## src/rtl/icb_ibuf_loader_pkg.sv

```systemverilog
`default_nettype none
// ============================================================================
// Module   : icb_ibuf_loader_pkg
// Brief    : Shared FSM encoding and ICB constants for the input-buffer loader.
// Revision : 1.0 - initial release
// ============================================================================
package icb_ibuf_loader_pkg;

  // Loader FSM states
  typedef enum logic [2:0] {
    ST_IDLE  = 3'd0,
    ST_FETCH = 3'd1,
    ST_CMD   = 3'd2,
    ST_RSP   = 3'd3,
    ST_DONE  = 3'd4
  } state_t;

  // Word 0 of the input buffer in the default memory map
  localparam logic [31:0] c_default_base_addr = 32'h1004_2000;

  // ICB transfer size code for a full 32-bit word
  localparam logic [1:0] c_icb_size_word = 2'b10;

endpackage : icb_ibuf_loader_pkg
`default_nettype wire

```

## src/rtl/ibuf_addr_gen.sv

```systemverilog
`default_nettype none
// ============================================================================
// Module   : ibuf_addr_gen
// Brief    : Word counter and write-address generator for the input buffer.
//            The counter is cleared on a new load and advanced after each
//            successful write; last_slot flags that the current word fills
//            the final buffer location.
// Revision : 1.0 - initial release
// ============================================================================
module ibuf_addr_gen
  import icb_ibuf_loader_pkg::*;
#(
  parameter int            AW        = 32,
  parameter logic [AW-1:0] BASE_ADDR = AW'(c_default_base_addr),
  parameter int            NWORDS    = 16
) (
  input  logic          clk,
  input  logic          rst_n,
  input  logic          clr,
  input  logic          inc,
  output logic [AW-1:0] addr,
  output logic          last_slot
);

  // Wide enough to hold NWORDS itself, so the compare below never aliases
  localparam int CW = $clog2(NWORDS + 1);

  logic [CW-1:0] r_cnt;
  logic [CW-1:0] w_cnt_inc;

  assign w_cnt_inc = r_cnt + CW'(1);

  // Word counter: clear on load request, step after each accepted write
  always_ff @(posedge clk or negedge rst_n) begin
    if (!rst_n) begin
      r_cnt <= '0;
    end else if (clr) begin
      r_cnt <= '0;
    end else if (inc) begin
      r_cnt <= w_cnt_inc;
    end
  end

  // Byte address of the current word; the counter never passes NWORDS-1
  // while a command is presented, so no wrap is possible
  assign addr      = BASE_ADDR + AW'({r_cnt, 2'b00});
  assign last_slot = (w_cnt_inc == CW'(NWORDS));

endmodule : ibuf_addr_gen
`default_nettype wire

```

## src/rtl/icb_ibuf_loader.sv

```systemverilog
`default_nettype none
// ============================================================================
// Module   : icb_ibuf_loader
// Brief    : Streams upstream words into an ICB-attached input buffer, one
//            write outstanding at a time, stopping on s_last, on a full
//            buffer, or on an ICB error response.
//            Build option: ICB_IBUF_LOADER_BYTESWAP_EN byte-reverses each
//            word on the write-data bus (timing unchanged).
// Revision : 1.0 - initial release
// ============================================================================
module icb_ibuf_loader
  import icb_ibuf_loader_pkg::*;
#(
  parameter int            AW        = 32,
  parameter int            DW        = 32,
  parameter logic [AW-1:0] BASE_ADDR = AW'(c_default_base_addr),
  parameter int            NWORDS    = 16
) (
  input  logic            clk,
  input  logic            rst_n,
  input  logic            start,
  output logic            busy,
  output logic            done,
  output logic            err,
  input  logic            s_valid,
  output logic            s_ready,
  input  logic            s_last,
  input  logic [DW-1:0]   s_data,
  output logic            o_icb_cmd_valid,
  input  logic            o_icb_cmd_ready,
  output logic            o_icb_cmd_read,
  output logic [AW-1:0]   o_icb_cmd_addr,
  output logic [DW-1:0]   o_icb_cmd_wdata,
  output logic [DW/8-1:0] o_icb_cmd_wmask,
  output logic [1:0]      o_icb_cmd_size,
  input  logic            o_icb_rsp_valid,
  output logic            o_icb_rsp_ready,
  input  logic            o_icb_rsp_err
);

  state_t          r_state;
  state_t          w_state_nxt;
  logic [DW-1:0]   r_data;
  logic            r_last;
  logic            r_err;
  logic            w_cnt_clr;
  logic            w_cnt_inc;
  logic            w_last_slot;
  logic [DW-1:0]   w_wdata;

  // State register
  always_ff @(posedge clk or negedge rst_n) begin
    if (!rst_n) begin
      r_state <= ST_IDLE;
    end else begin
      r_state <= w_state_nxt;
    end
  end

  // Next-state, counter control and handshake outputs
  always_comb begin
    w_state_nxt     = r_state;
    w_cnt_clr       = 1'b0;
    w_cnt_inc       = 1'b0;
    busy            = 1'b1;
    done            = 1'b0;
    s_ready         = 1'b0;
    o_icb_cmd_valid = 1'b0;
    o_icb_rsp_ready = 1'b0;
    case (r_state)
      ST_IDLE: begin
        busy = 1'b0;
        if (start) begin
          w_cnt_clr   = 1'b1;
          w_state_nxt = ST_FETCH;
        end
      end
      ST_FETCH: begin
        s_ready = 1'b1;
        if (s_valid) w_state_nxt = ST_CMD;
      end
      ST_CMD: begin
        o_icb_cmd_valid = 1'b1;
        if (o_icb_cmd_ready) w_state_nxt = ST_RSP;
      end
      ST_RSP: begin
        o_icb_rsp_ready = 1'b1;
        if (o_icb_rsp_valid) begin
          if (o_icb_rsp_err) begin
            w_state_nxt = ST_DONE;
          end else begin
            w_cnt_inc   = 1'b1;
            w_state_nxt = (r_last || w_last_slot) ? ST_DONE : ST_FETCH;
          end
        end
      end
      ST_DONE: begin
        done        = 1'b1;
        w_state_nxt = ST_IDLE;
      end
      default: begin
        busy        = 1'b0;
        w_state_nxt = ST_IDLE;
      end
    endcase
  end

  // Holding registers keep the word stable while the command waits for ready
  always_ff @(posedge clk or negedge rst_n) begin
    if (!rst_n) begin
      r_data <= '0;
      r_last <= 1'b0;
    end else if ((r_state == ST_FETCH) && s_valid) begin
      r_data <= s_data;
      r_last <= s_last;
    end
  end

  // Sticky error: set by an error response, cleared by the next accepted start
  always_ff @(posedge clk or negedge rst_n) begin
    if (!rst_n) begin
      r_err <= 1'b0;
    end else if ((r_state == ST_IDLE) && start) begin
      r_err <= 1'b0;
    end else if ((r_state == ST_RSP) && o_icb_rsp_valid && o_icb_rsp_err) begin
      r_err <= 1'b1;
    end
  end

  assign err = r_err;

`ifdef ICB_IBUF_LOADER_BYTESWAP_EN
  // Byte-reverse the held word on its way to the bus
  for (genvar gi = 0; gi < DW/8; gi++) begin : g_byteswap
    assign w_wdata[8*gi +: 8] = r_data[DW-8-8*gi +: 8];
  end
`else
  assign w_wdata = r_data;
`endif

  ibuf_addr_gen #(
    .AW        (AW),
    .BASE_ADDR (BASE_ADDR),
    .NWORDS    (NWORDS)
  ) u_addr_gen (
    .clk       (clk),
    .rst_n     (rst_n),
    .clr       (w_cnt_clr),
    .inc       (w_cnt_inc),
    .addr      (o_icb_cmd_addr),
    .last_slot (w_last_slot)
  );

  assign o_icb_cmd_read  = 1'b0;
  assign o_icb_cmd_wdata = w_wdata;
  assign o_icb_cmd_wmask = '1;
  assign o_icb_cmd_size  = c_icb_size_word;

endmodule : icb_ibuf_loader
`default_nettype wire

```

## config.mk

```make
export PLATFORM = ihp-sg13g2
export DESIGN_NAME = icb_ibuf_loader
export DESIGN_NICKNAME = d
export VERILOG_FILES = /design/src/rtl/icb_ibuf_loader_pkg.sv /design/src/rtl/ibuf_addr_gen.sv /design/src/rtl/icb_ibuf_loader.sv
export SDC_FILE = /design/constraint.sdc
export NUM_CORES = 1
export LEC_CHECK = 0
export ABC_CLOCK_PERIOD_IN_PS = 900
export BUFFER_PORTS_ARGS = -buffer_cell sg13g2_buf_2
export CORE_AREA = 22 22 118 121
export DETAILED_ROUTE_END_ITERATION = 10
export DIE_AREA = 0 0 140 143
export PLACE_DENSITY = 0.82
export SLEW_MARGIN = 25
export SYNTH_ARGS = -nofsm -noshare
export SYNTH_HDL_FRONTEND = slang
export SYNTH_SLANG_ARGS = --single-unit
```

## constraint.sdc

```tcl
create_clock -name clk -period 0.9 [get_ports clk]
set_clock_uncertainty 0.05 [all_clocks]
set_input_delay 0.135 -clock clk [delete_from_list [all_inputs] [get_ports clk]]
set_output_delay 0.135 -clock clk [all_outputs]
set_load 0.05 [all_outputs]
```

Word-level counts from Yosys, hierarchy flattened
Index checks and enable logic that the tools add are counted.
{"block": "word_totals", "reg_bits": 42, "input_bits": 40, "out_inout_bits": 77}
{"block": "op_classes", "addsub": 2, "n_eq_ne": 9, "n_mux": 21, "reduce_logical": 10}
{"cell": "adder 29 x 7 -> 30 bit, first input constant", "n": 1}
{"cell": "two-way mux 3 bit", "n": 6}
{"cell": "two-way mux 1 bit", "n": 12}
{"cell": "one-hot mux 3 bit (4 select lines)", "n": 1}
{"cell": "two-way mux 5 bit", "n": 2}
{"cell": "!= test 2 bit, second input constant", "n": 4}
{"cell": "equality test 3 x 2 -> 1 bit, second input constant", "n": 2}
{"cell": "adder 5 x 1 -> 5 bit, second input constant", "n": 1}
{"cell": "equality test 5 bit, second input constant", "n": 1}
{"cell": "logical AND 1 bit", "n": 4}
{"cell": "AND reduction 4 bit", "n": 1}
{"cell": "nonzero test 2 bit", "n": 2}
{"cell": "OR reduction 4 bit", "n": 1}
{"cell": "equality test 3 x 1 -> 1 bit, second input constant", "n": 1}
{"cell": "equality test 3 bit, second input constant", "n": 1}
{"cell": "logical NOT 3 bit", "n": 1}
{"cell": "logical OR 1 bit", "n": 1}

Depth between registers and ports, before layout
Gate-level depths: netlist of run 1.
{"block": "logic_depth", "ltp_word": 7, "mapped_depth": 6, "mapped_depth_nobuf": 4}

Cells and area by module
Synthesis of run 1 repeated with hierarchy kept, for this count alone.
{"block": "unflattened", "cells_unflattened": 164, "area_unflattened_um2": 3559.8}
{"module": "icb_ibuf_loader", "n_inst": 1, "cells_each": 113, "area_each_um2": 2935.7}
{"module": "ibuf_addr_gen", "n_inst": 1, "cells_each": 51, "area_each_um2": 624.2}

Worst setup path before layout of run 1
Ideal clock, no wire load.
{"block": "synth_timing", "path_type": "register to register", "from": "register u_addr_gen.r_cnt[0]", "to": "register u_addr_gen.r_cnt[4]", "setup_ns": 0.121, "arrival_time_ns": 0.864, "slack_ns": -0.135, "stages_incl_launch_ff": 5, "period_less_slack_ns": 1.035, "cell_sequence": "dfrbpq_1 -> nand4_1 -> nor4_1 -> xnor2_1 -> nor2_1"}
{"block": "synth_via", "elab_chain_len": 3}
{"element": "start, declared", "line_no": "ibuf_addr_gen.sv:28", "source": "logic [CW-1:0] r_cnt;"}
{"element": "start signal, assigned", "line_no": "ibuf_addr_gen.sv:40", "source": "r_cnt <= w_cnt_inc;"}
{"element": "adder 5 x 1 -> 5 bit", "line_no": "ibuf_addr_gen.sv:31", "source": "assign w_cnt_inc = r_cnt + CW'(1);"}
{"element": "two-way mux 5 bit", "line_no": "ibuf_addr_gen.sv:39", "source": "end else if (inc) begin"}
{"element": "two-way mux 5 bit", "line_no": "ibuf_addr_gen.sv:37", "source": "end else if (clr) begin"}
No other way between the ends. The select of a mux whose other input is x is not followed.
A chain may end at the register's enable or synchronous reset.

Final worst setup path of run 1
{"block": "layout_timing", "from": "register r_state[2]", "to": "output port o_icb_rsp_ready"}
{"block": "layout_via", "elab_chain_len": 2}
{"element": "start, declared", "line_no": "icb_ibuf_loader.sv:41", "source": "state_t r_state;"}
{"element": "start signal, assigned", "line_no": "icb_ibuf_loader.sv:56", "source": "r_state <= w_state_nxt;"}
{"element": "equality test 3 x 2 -> 1 bit", "line_no": "icb_ibuf_loader.sv:70", "source": "case (r_state)"}
{"element": "two-way mux 1 bit", "line_no": "icb_ibuf_loader.sv:70"}
{"element": "end, declared", "line_no": "icb_ibuf_loader.sv:37", "source": "output logic o_icb_rsp_ready,"}
No other way between the ends.

==> results.yml, run 1 <==
critical_path:
  critical_path.max_fanout: 3
  critPathSlowestCell: "dfrbpq_2"
  cp-start-kind: "flop"
  worstPathCellList: "nand2b_2 -> buf_8 -> nor2_2 -> buf_8"
  cp.required_ns: 0.71
  cp.arrival_ns: 0.85
  endpoint_kind: "primary output"
  cp_slowest_stage_delay_ns: 0.18
  worst_path_most_repeated_cell: "buf_8"
  critical_path_class: "flop to primary output"
synthesis:
  yosys-top-cells-area: "dfrbpq_1 57%, mux2_1 15%, buf_1 7.1%"
  synth_top_cell_area_share_pct: 57.2
  synth_top_area_cell: "dfrbpq_1"
  yosys_warnings: 1
  syn_avg_cell_area_um2: 21.8
  synth.cell_area_um2: 3600
  ys_seq_area_share_pct: 57.2
  ys_ff_latch: 42
  yosysUniqueCellTypes: 24
  synthCells: 165
die:
  num_tap_cells: 0
  ioPinCount: 117
  die_area_um2: 20000
  initial_core_util_pct: 38.3
  coreArea_um2: 9390
  row_count: 26
  die_w_um: 140
  die_h_um: 143
global_route:
  grtUsagemetal2_pct: 15.9
  metal3_usage_pct: 8.37
  grt_pass1_wl_um: 11900
  antenna_found_initial: 0
  grt_util_all_layers_pct: 5.80
  use_metal4_pct: 0
  grt_overflow: 0
  busiest_layer: "Metal2"
  grt_pass1_vias: 1546
  grt_max_degree: 9
final_layout:
  layout_common_cells: "84 x buf_2, 35 x dfrbpq_1, 30 x mux2_1"
  final_cell_area_um2: 4990
  fillers: 494
  drive_gt1_share_pct: 49.1
  syn2layout_area_growth_pct: 38.7
  final_nets: 321
  final_common_cell: "buf_2"
  antennaDiodeCount: 0
power_and_ir_drop:
  p_seq_share_pct: 43.6
  switching_share_pct: 35.0
  vdd_drop_max_v: 0.0166
  power.density_nw_per_um2: 1820
  pwr-share-comb_pct: 47.4
  clkPwrFrac_pct: 9.0
  p_sw_mw: 3.17
  leakage_nw: 319
  intPower_mw: 5.91
hold_path:
  hp-class: "input pin to flop"
drt:
  drt-total-wl_um: 8400
  num_vias: 1393
  wl_per_cell_um: 29.5
  first_pass_iters: 4
  antenna_left: 0
  vias_per_cell: 4.89
  drt_iter0_markers: 38
  drc_errors: 0
cts:
  clkSinkCount: 42
  postCtsHoldBufs: 0
  htreeDepth: 3
  clk_latency_ns: 0.23
  clk_pin_slew_ns: 0.05
  clock-root-buffer: "buf_4"
  tritoncts: "done"
  cts_made_buffers: 9
  clock_path_buffers: 2
sta:
  slew_headroom_pct: 91.8
  tightest_slew_ns: 0.206
  final_hold_viol_count: 0
  drv_fanout: 0
  rsz0062_at_grt: "true"
  final.min_clock_period_ns: 1.03
  final.period_utilization_pct: 115
  drv_slew: 0
  setup_slack_ns: -0.133
  setup_tns_ns: -3.41
  hold-worst-slack_ns: 0.0415
  fmax_mhz: 968
  final-setup-viol-count: 45
outcome:
  violations: "negative setup slack"
  outcome: "finished, violations left"
place:
  hpwl_um: 6660
  place_area_um2: 4450
  gp_congestion: 0.567
  io_buffers: 82
flow_run:
  maxCapViolCount: 0
cells in the mapped netlist:
cell type,n
tielo,1
mux2_2,4
inv_1,2
o21ai_1,3
tiehi,1
buf_1,35
nor3_1,1
xnor2_1,6
nor2b_2,2
a22oi_1,2
buf_8,3
nand4_1,1
and2_1,3
buf_16,3
nor4_1,4
dfrbpq_1,42
nor2_1,15
mux2_1,30
nand2_1,2
a21oi_1,1
nand2b_2,1
and3_1,1
nand3_1,1
nand2_2,1
per-layer routing:
metal	part of all wire, %	vias to the layer above	wire length, um
Metal5	0	-	0
Metal3	41	24	3470
Metal4	0.92	0	77
Metal1	-	753	-
Metal2	58	616	4850
through the flow:
| step | std cells | power [mW] | setup slack, ns | utilization (%) |
|---|---|---|---|---|
| 2_1_floorplan | 197 | 6.70 | -0.0390 | - |
| 3_3_place_gp | 262 | 7.60 | -0.0713 | 47.4 |
| 3_5_place_dp | 262 | 7.67 | -0.0876 | 47.4 |
| 4_1_cts | 287 | 8.98 | -0.127 | 52.4 |
| 5_1_grt | 285 | 9.45 | -0.174 | 53.2 |
| 6_report | 285 | 9.08 | -0.133 | 53.2 |
power groups by stage:
stage               sequential [mW]  combinational (mW)  clock (mW)
floorplan                      5.17                1.53           0
global placement               3.97                3.63           0
detailed placement             3.99                3.68           0
CTS                            3.96                4.16       0.862
global route                   4.03                4.50       0.933
finish                         3.96                4.30       0.820
kinds of logic after synthesis:
kind of cell,Yosys count,share of synthesized area (%)
buffers and inverters,43,13.1
xor gates and xnor gates,6,2.42
AOI/OAI and AO/OA,6,1.61
DFF,42,57.2
other,2,0.403
muxes,34,17.3
and+or+nand+nor,32,7.96
worst paths after layout:
| path | to | slack (ns) | cells after the start | startpoint |
|---|---|---|---|---|
| max | o_icb_rsp_ready | -0.13 | 4 | r_state[2] |
| min | o_icb_cmd_wdata[5] | 0.04 | 2 | s_data[5] |
| max reg2reg | o_icb_cmd_wdata[16] | -0.10 | 6 | r_state[1] |
| min reg2reg | err | 0.24 | 2 | err |
| max in group asynchronous | u_addr_gen.r_cnt[1] | 0.46 | 3 | rst_n |
| min in group asynchronous | o_icb_cmd_wdata[16] | 0.07 | 1 | rst_n |
registers in the layout (all words and copies together) (netlist names):
| register | cells |
|---|---|
| err | 1 |
| o_icb_cmd_wdata | 32 |
| r_last | 1 |
| r_state | 3 |
| u_addr_gen.r_cnt | 5 |
final cells by class:
cell class	instances	area, um2	area share (%)
Sequential cell	42	2070	41.5
Inverter	2	10.9	0.218
Multi-Input combinational cell	78	1130	22.6
Clock buffer	9	131	2.62
Timing Repair Buffer	114	1370	27.4
Tie cell	34	247	4.94
Clock inverter	6	32.7	0.654
repair_timing:
action,in CTS,in global routing
pin swaps,3,3
setup buffers,10,2
setup endpoints to repair,37,48
resized for setup,31,14
critical path: cells and delay by family (launching register included):
family,cells,cell delay (ns)
buffers and inverters,2,0.21
DFF,1,0.18
and+or+nand+nor,2,0.22
Power figures use the tool's default switching activity.
==> inputs of run 2 (changes only) <==
--- a/config.mk
+++ b/config.mk
@@ -6,11 +6,11 @@
 export NUM_CORES = 1
 export LEC_CHECK = 0
 export ABC_CLOCK_PERIOD_IN_PS = 900
-export BUFFER_PORTS_ARGS = -buffer_cell sg13g2_buf_2
-export CORE_AREA = 22 22 118 121
+export CORE_AREA = 20 20 116 119
 export DETAILED_ROUTE_END_ITERATION = 10
-export DIE_AREA = 0 0 140 143
-export PLACE_DENSITY = 0.82
+export DIE_AREA = 0 0 136 139
+export DONT_BUFFER_PORTS = 1
+export PLACE_DENSITY = 0.66
 export SLEW_MARGIN = 25
 export SYNTH_ARGS = -nofsm -noshare
 export SYNTH_HDL_FRONTEND = slang
==> run 2 against run 1 <==
Compared with the run above:
- the run ends with negative hold slack, negative setup slack unresolved
- maximum frequency hardly changed
- cell count is 4.6% lower
- first-iteration DRC count is 74% higher
- critical endpoint is now busy
- largest cell class unchanged
- highest routed layer unchanged
==> results.yml, run 2 (synthesis gave the netlist of run 1 again) <==
final_layout:
  largest_reg_flops: 32
  final_nets: 308
  final_cell_area_um2: 5060
  final_common_cell: "buf_1"
  antennaDiodeCount: 0
  syn2layout_area_growth_pct: 40.5
  stdcell_count: 272
  layout_common_cells: "45 x buf_1, 35 x dfrbpq_1, 34 x dlygate4sd3_1"
  drive_gt1_share_pct: 22.4
critical_path:
  cp-start-kind: "flop"
  critical_path.max_fanout: 2
  critPathSlowestCell: "dfrbpq_2"
  endpoint_kind: "primary output"
  worst_path_most_repeated_cell: "buf_8"
  critical_path_class: "flop to primary output"
  cp.arrival_ns: 0.85
  cp.required_ns: 0.71
  worstPathCellList: "buf_8 -> nor2_2 -> xnor2_1 -> buf_8"
  cp_slowest_stage_delay_ns: 0.20
place:
  place_area_um2: 3980
  hpwl_um: 6220
  preCtsSetupSlack_ns: -0.0466
  gp_congestion: 0.539
  io_buffers: 0
  dp_cells: 210
global_route:
  antenna_found_initial: 0
  grt_util_all_layers_pct: 6.21
  grt_pass1_vias: 1554
  grt_overflow: 0
  grt_max_degree: 43
  grt_pass1_wl_um: 12400
sta:
  hold-worst-slack_ns: -0.0372
  rsz0062_at_grt: "true"
  slew_headroom_pct: 89.6
  drv_slew: 0
  setup_slack_ns: -0.133
  tightest_slew_ns: 0.260
  final-setup-viol-count: 43
  final.min_clock_period_ns: 1.03
  final.period_utilization_pct: 115
  final_hold_viol_count: 42
  drv_fanout: 0
  fmax_mhz: 968
die:
  row_count: 25
  num_tap_cells: 0
  initial_core_util_pct: 39.9
  coreArea_um2: 9030
  die_h_um: 139
  die_w_um: 136
  ioPinCount: 117
  die_area_um2: 18900
drt:
  vias_per_cell: 5.03
  antenna_left: 0
  drt-total-wl_um: 8530
  num_vias: 1367
  wl_per_cell_um: 31.4
  drc_errors: 0
  drt_iter0_markers: 66
  first_pass_iters: 4
power_and_ir_drop:
  pwr-share-comb_pct: 46.5
  leakage_nw: 298
  vdd_drop_max_v: 0.0117
  switching_share_pct: 35.4
  clkPwrFrac_pct: 9.0
  total_power_mw: 8.92
  p_seq_share_pct: 44.5
  power.density_nw_per_um2: 1760
  p_sw_mw: 3.16
  intPower_mw: 5.76
cts:
  postCtsHoldBufs: 34
  clock-root-buffer: "buf_4"
  tritoncts: "done"
  clk_pin_slew_ns: 0.04
  htreeDepth: 3
  clkSinkCount: 42
  clock_path_buffers: 2
  cts_made_buffers: 9
  clk_latency_ns: 0.22
outcome:
  outcome: "finished, violations left"
  violations: "negative hold slack, negative setup slack"
hold_path:
  hp-class: "input pin to async pin"
flow_run:
  maxCapViolCount: 0
-- run 2: final timing paths --
path	endpoint	slack [ns]	startpoint	cells past startpoint
max	busy	-0.13	r_state[1]	4
min	o_icb_cmd_wdata[27]	-0.04	rst_n	0
max reg2reg	o_icb_cmd_wdata[25]	-0.13	r_state[2]	6
min reg2reg	err	0.25	err	2
max in group asynchronous	o_icb_cmd_wdata[22]	0.80	rst_n	0
min in group clk	u_addr_gen.r_cnt[1]	0.02	o_icb_rsp_err	3
-- run 2: worst max-delay path, delay by kind of cell (launching register included) --
| family | cells | cell delay, ns |
|---|---|---|
| buf+inv | 2 | 0.21 |
| flops | 1 | 0.20 |
| xor+xnor | 1 | 0.14 |
| simple gates | 1 | 0.08 |
-- run 2: timing repair --
action,4_1_cts,5_1_grt
setup buffers,13,2
pin swaps,11,7
setup endpoints to repair,32,49
gates resized for setup,26,11
hold endpoints to repair,76,42
-- run 2: area by class of cell --
class                      count  area, um2
tie                           34        247
clock buffer                   9        131
fill                         444       3970
sequential                    42       2070
clock inverter                 6       32.7
multi-input combinational     78       1140
inverter                       2       12.7
timing repair buffer         101       1430
-- run 2: metrics by stage --
step                      setup TNS [ns]  utilization, %
final                              -4.21            56.0
after floorplan                    -1.19               -
after global placement           -0.0840            44.1
after CTS                          -3.53            55.3
after detailed placement          -0.729            44.1
after global routing               -6.28            56.0
-- run 2: per-layer routing --
layer	routed length (um)	up-vias	GRT usage [%]
Metal1	-	726	-
Metal2	4960	614	16.7
Metal3	3410	27	8.96
Metal4	163	0	0
Metal5	0	-	0
-- run 2: power groups by stage --
stage	Clock, mW	Combinational, mW	Sequential [mW]
after global routing	0.913	4.34	4.04
after detailed placement	0	3.57	3.96
final	0.804	4.14	3.97
after CTS	0.831	4.03	3.96
after global placement	0	3.48	3.94
after floorplan	0	1.53	5.17
==> inputs of run 3 (changes only) <==
--- a/config.mk
+++ b/config.mk
@@ -11,6 +11,7 @@
 export DIE_AREA = 0 0 136 139
 export DONT_BUFFER_PORTS = 1
 export PLACE_DENSITY = 0.66
+export SKIP_LAST_GASP = 1
 export SLEW_MARGIN = 25
 export SYNTH_ARGS = -nofsm -noshare
 export SYNTH_HDL_FRONTEND = slang
==> run 3 against run 2 <==
Compared with the run above:
- the run still ends with negative hold slack, negative setup slack unresolved
- wire length increased by 0.96%
- utilization increased by 0.42 points
- maximum frequency decreased by 1.2%
- non-clock buffer count increased by 2
- hold slack about the same
- combinational power increased by 2%
- critical path depth unchanged
- setup slack got worse by 0.012 ns
- via count about the same
==> results.yml, run 3 (synthesis gave the netlist of run 1 again) <==
cts:
  clkSinkCount: 42
  postCtsHoldBufs: 34
  cts_made_buffers: 9
  clock-root-buffer: "buf_4"
  clk_pin_slew_ns: 0.04
  htreeDepth: 3
  clk_latency_ns: 0.22
  clock_path_buffers: 2
  tritoncts: "done"
critical_path:
  cp-start-kind: "flop"
  regToRegStartpoint: "r_state[2]"
  cp.arrival_ns: 0.86
  critical_path_class: "flop to primary output"
  startpoint: "r_state[0]"
  critical_path.max_fanout: 3
  cp.required_ns: 0.71
  endpoint_kind: "primary output"
power_and_ir_drop:
  power.density_nw_per_um2: 1770
  leakage_nw: 297
  vdd_drop_max_v: 0.0124
  total_power_mw: 9.00
sta:
  setup_slack_ns: -0.146
  final-setup-viol-count: 46
  final_hold_viol_count: 42
  slew_headroom_pct: 89.2
  final.period_utilization_pct: 116
  rsz0062_at_grt: "true"
  drv_slew: 0
  fmax_mhz: 956
  setup_tns_ns: -4.72
  drv_fanout: 0
  final.min_clock_period_ns: 1.05
  hold-worst-slack_ns: -0.0376
  tightest_slew_ns: 0.271
global_route:
  grt_pass1_vias: 1560
  grt_max_degree: 43
  grt_overflow: 0
  antenna_found_initial: 0
  grt_pass1_wl_um: 12400
  grt_util_all_layers_pct: 6.23
die:
  coreArea_um2: 9030
  row_count: 25
  ioPinCount: 117
  die_h_um: 139
  die_area_um2: 18900
  num_tap_cells: 0
  die_w_um: 136
  initial_core_util_pct: 39.9
final_layout:
  final_nets: 310
  regArea_um2: 2070
  antennaDiodeCount: 0
  final_common_cell: "buf_1"
  syn2layout_area_growth_pct: 41.5
  fillers: 438
  multi_input_area_um2: 1140
  layout_common_cells: "47 x buf_1, 35 x dfrbpq_1, 34 x dlygate4sd3_1"
  largest_reg_flops: 32
  drive_gt1_share_pct: 21.9
drt:
  drc_errors: 0
  num_vias: 1368
  drt_iter0_markers: 72
  first_pass_iters: 4
  vias_per_cell: 4.99
  drt-total-wl_um: 8610
  antenna_left: 0
  wl_per_cell_um: 31.4
hold_path:
  hp-class: "input pin to async pin"
place:
  io_buffers: 0
  preCtsSetupSlack_ns: -0.0466
  hpwl_um: 6220
  gp_congestion: 0.539
outcome:
  violations: "negative hold slack, negative setup slack"
  outcome: "finished, violations left"
flow_run:
  maxCapViolCount: 0
## run 3: cell types whose count changed in the layout (fill, tap and decap cells not counted)
cell    before  now
and3_2       1    0
and3_1       0    1
buf_4       10    9
buf_8       11   13
buf_2        5    4
buf_1       45   47
## run 3: routing by layer
| metal | track usage (%) | share of wire (%) | routed length [um] | up-vias |
|---|---|---|---|---|
| Metal5 | 0 | 0 | 0 | - |
| Metal4 | 0 | 0.69 | 59 | 0 |
| Metal3 | 8.94 | 40 | 3400 | 18 |
| Metal2 | 16.8 | 60 | 5150 | 618 |
| Metal1 | - | - | - | 732 |
## run 3: repair_timing
| item | CTS | global route |
|---|---|---|
| endpoints found under the hold margin | 76 | 42 |
| setup buffers | 13 | 4 |
| endpoints found under the setup margin | 32 | 48 |
| cloned | 0 | 0 |
| resized for setup | 25 | 13 |
| pin swaps | 10 | 10 |
## run 3: area by class of cell
class                      count  area share (%)
sequential                    42            40.6
clock buffer                   9            2.56
timing repair buffer         103            28.8
tie                           34            4.84
multi-input combinational     78            22.3
inverter                       2           0.249
clock inverter                 6           0.641
## run 3: worst max-delay path, cell delays in order (launching register included)
cell	delay, ns
dfrbpq_2	0.20
buf_8	0.08
nor2_2	0.07
xnor2_1	0.15
buf_8	0.13
## run 3: through the flow
step | utilization, % | cell area [um2] | hold WS [ns] | instances
floorplan | - | 3840 | 0.182 | 197
global placement | 44.1 | 3980 | 0.204 | 210
detailed placement | 44.1 | 3980 | 0.201 | 210
CTS | 55.3 | 4990 | -0.0315 | 271
global route | 56.4 | 5090 | -0.0592 | 274
finish | 56.4 | 5090 | -0.0376 | 274
## run 3: path summary, 6_finish.rpt
check / cells past startpoint / slack, ns / end
min reg2reg: 2 / 0.25 / err
max reg2reg: 6 / -0.14 / o_icb_cmd_wdata[25]
min in group clk: 3 / 0.02 / u_addr_gen.r_cnt[0]
min: 0 / -0.04 / o_icb_cmd_wdata[27]
max: 4 / -0.15 / busy
max in group asynchronous: 0 / 0.80 / o_icb_cmd_wdata[22]
## run 3: power breakdown
group	switching, mW	total (mW)	internal (mW)
Sequential	0.294	3.97	3.68
Combinational	2.47	4.22	1.75
Clock	0.419	0.807	0.387
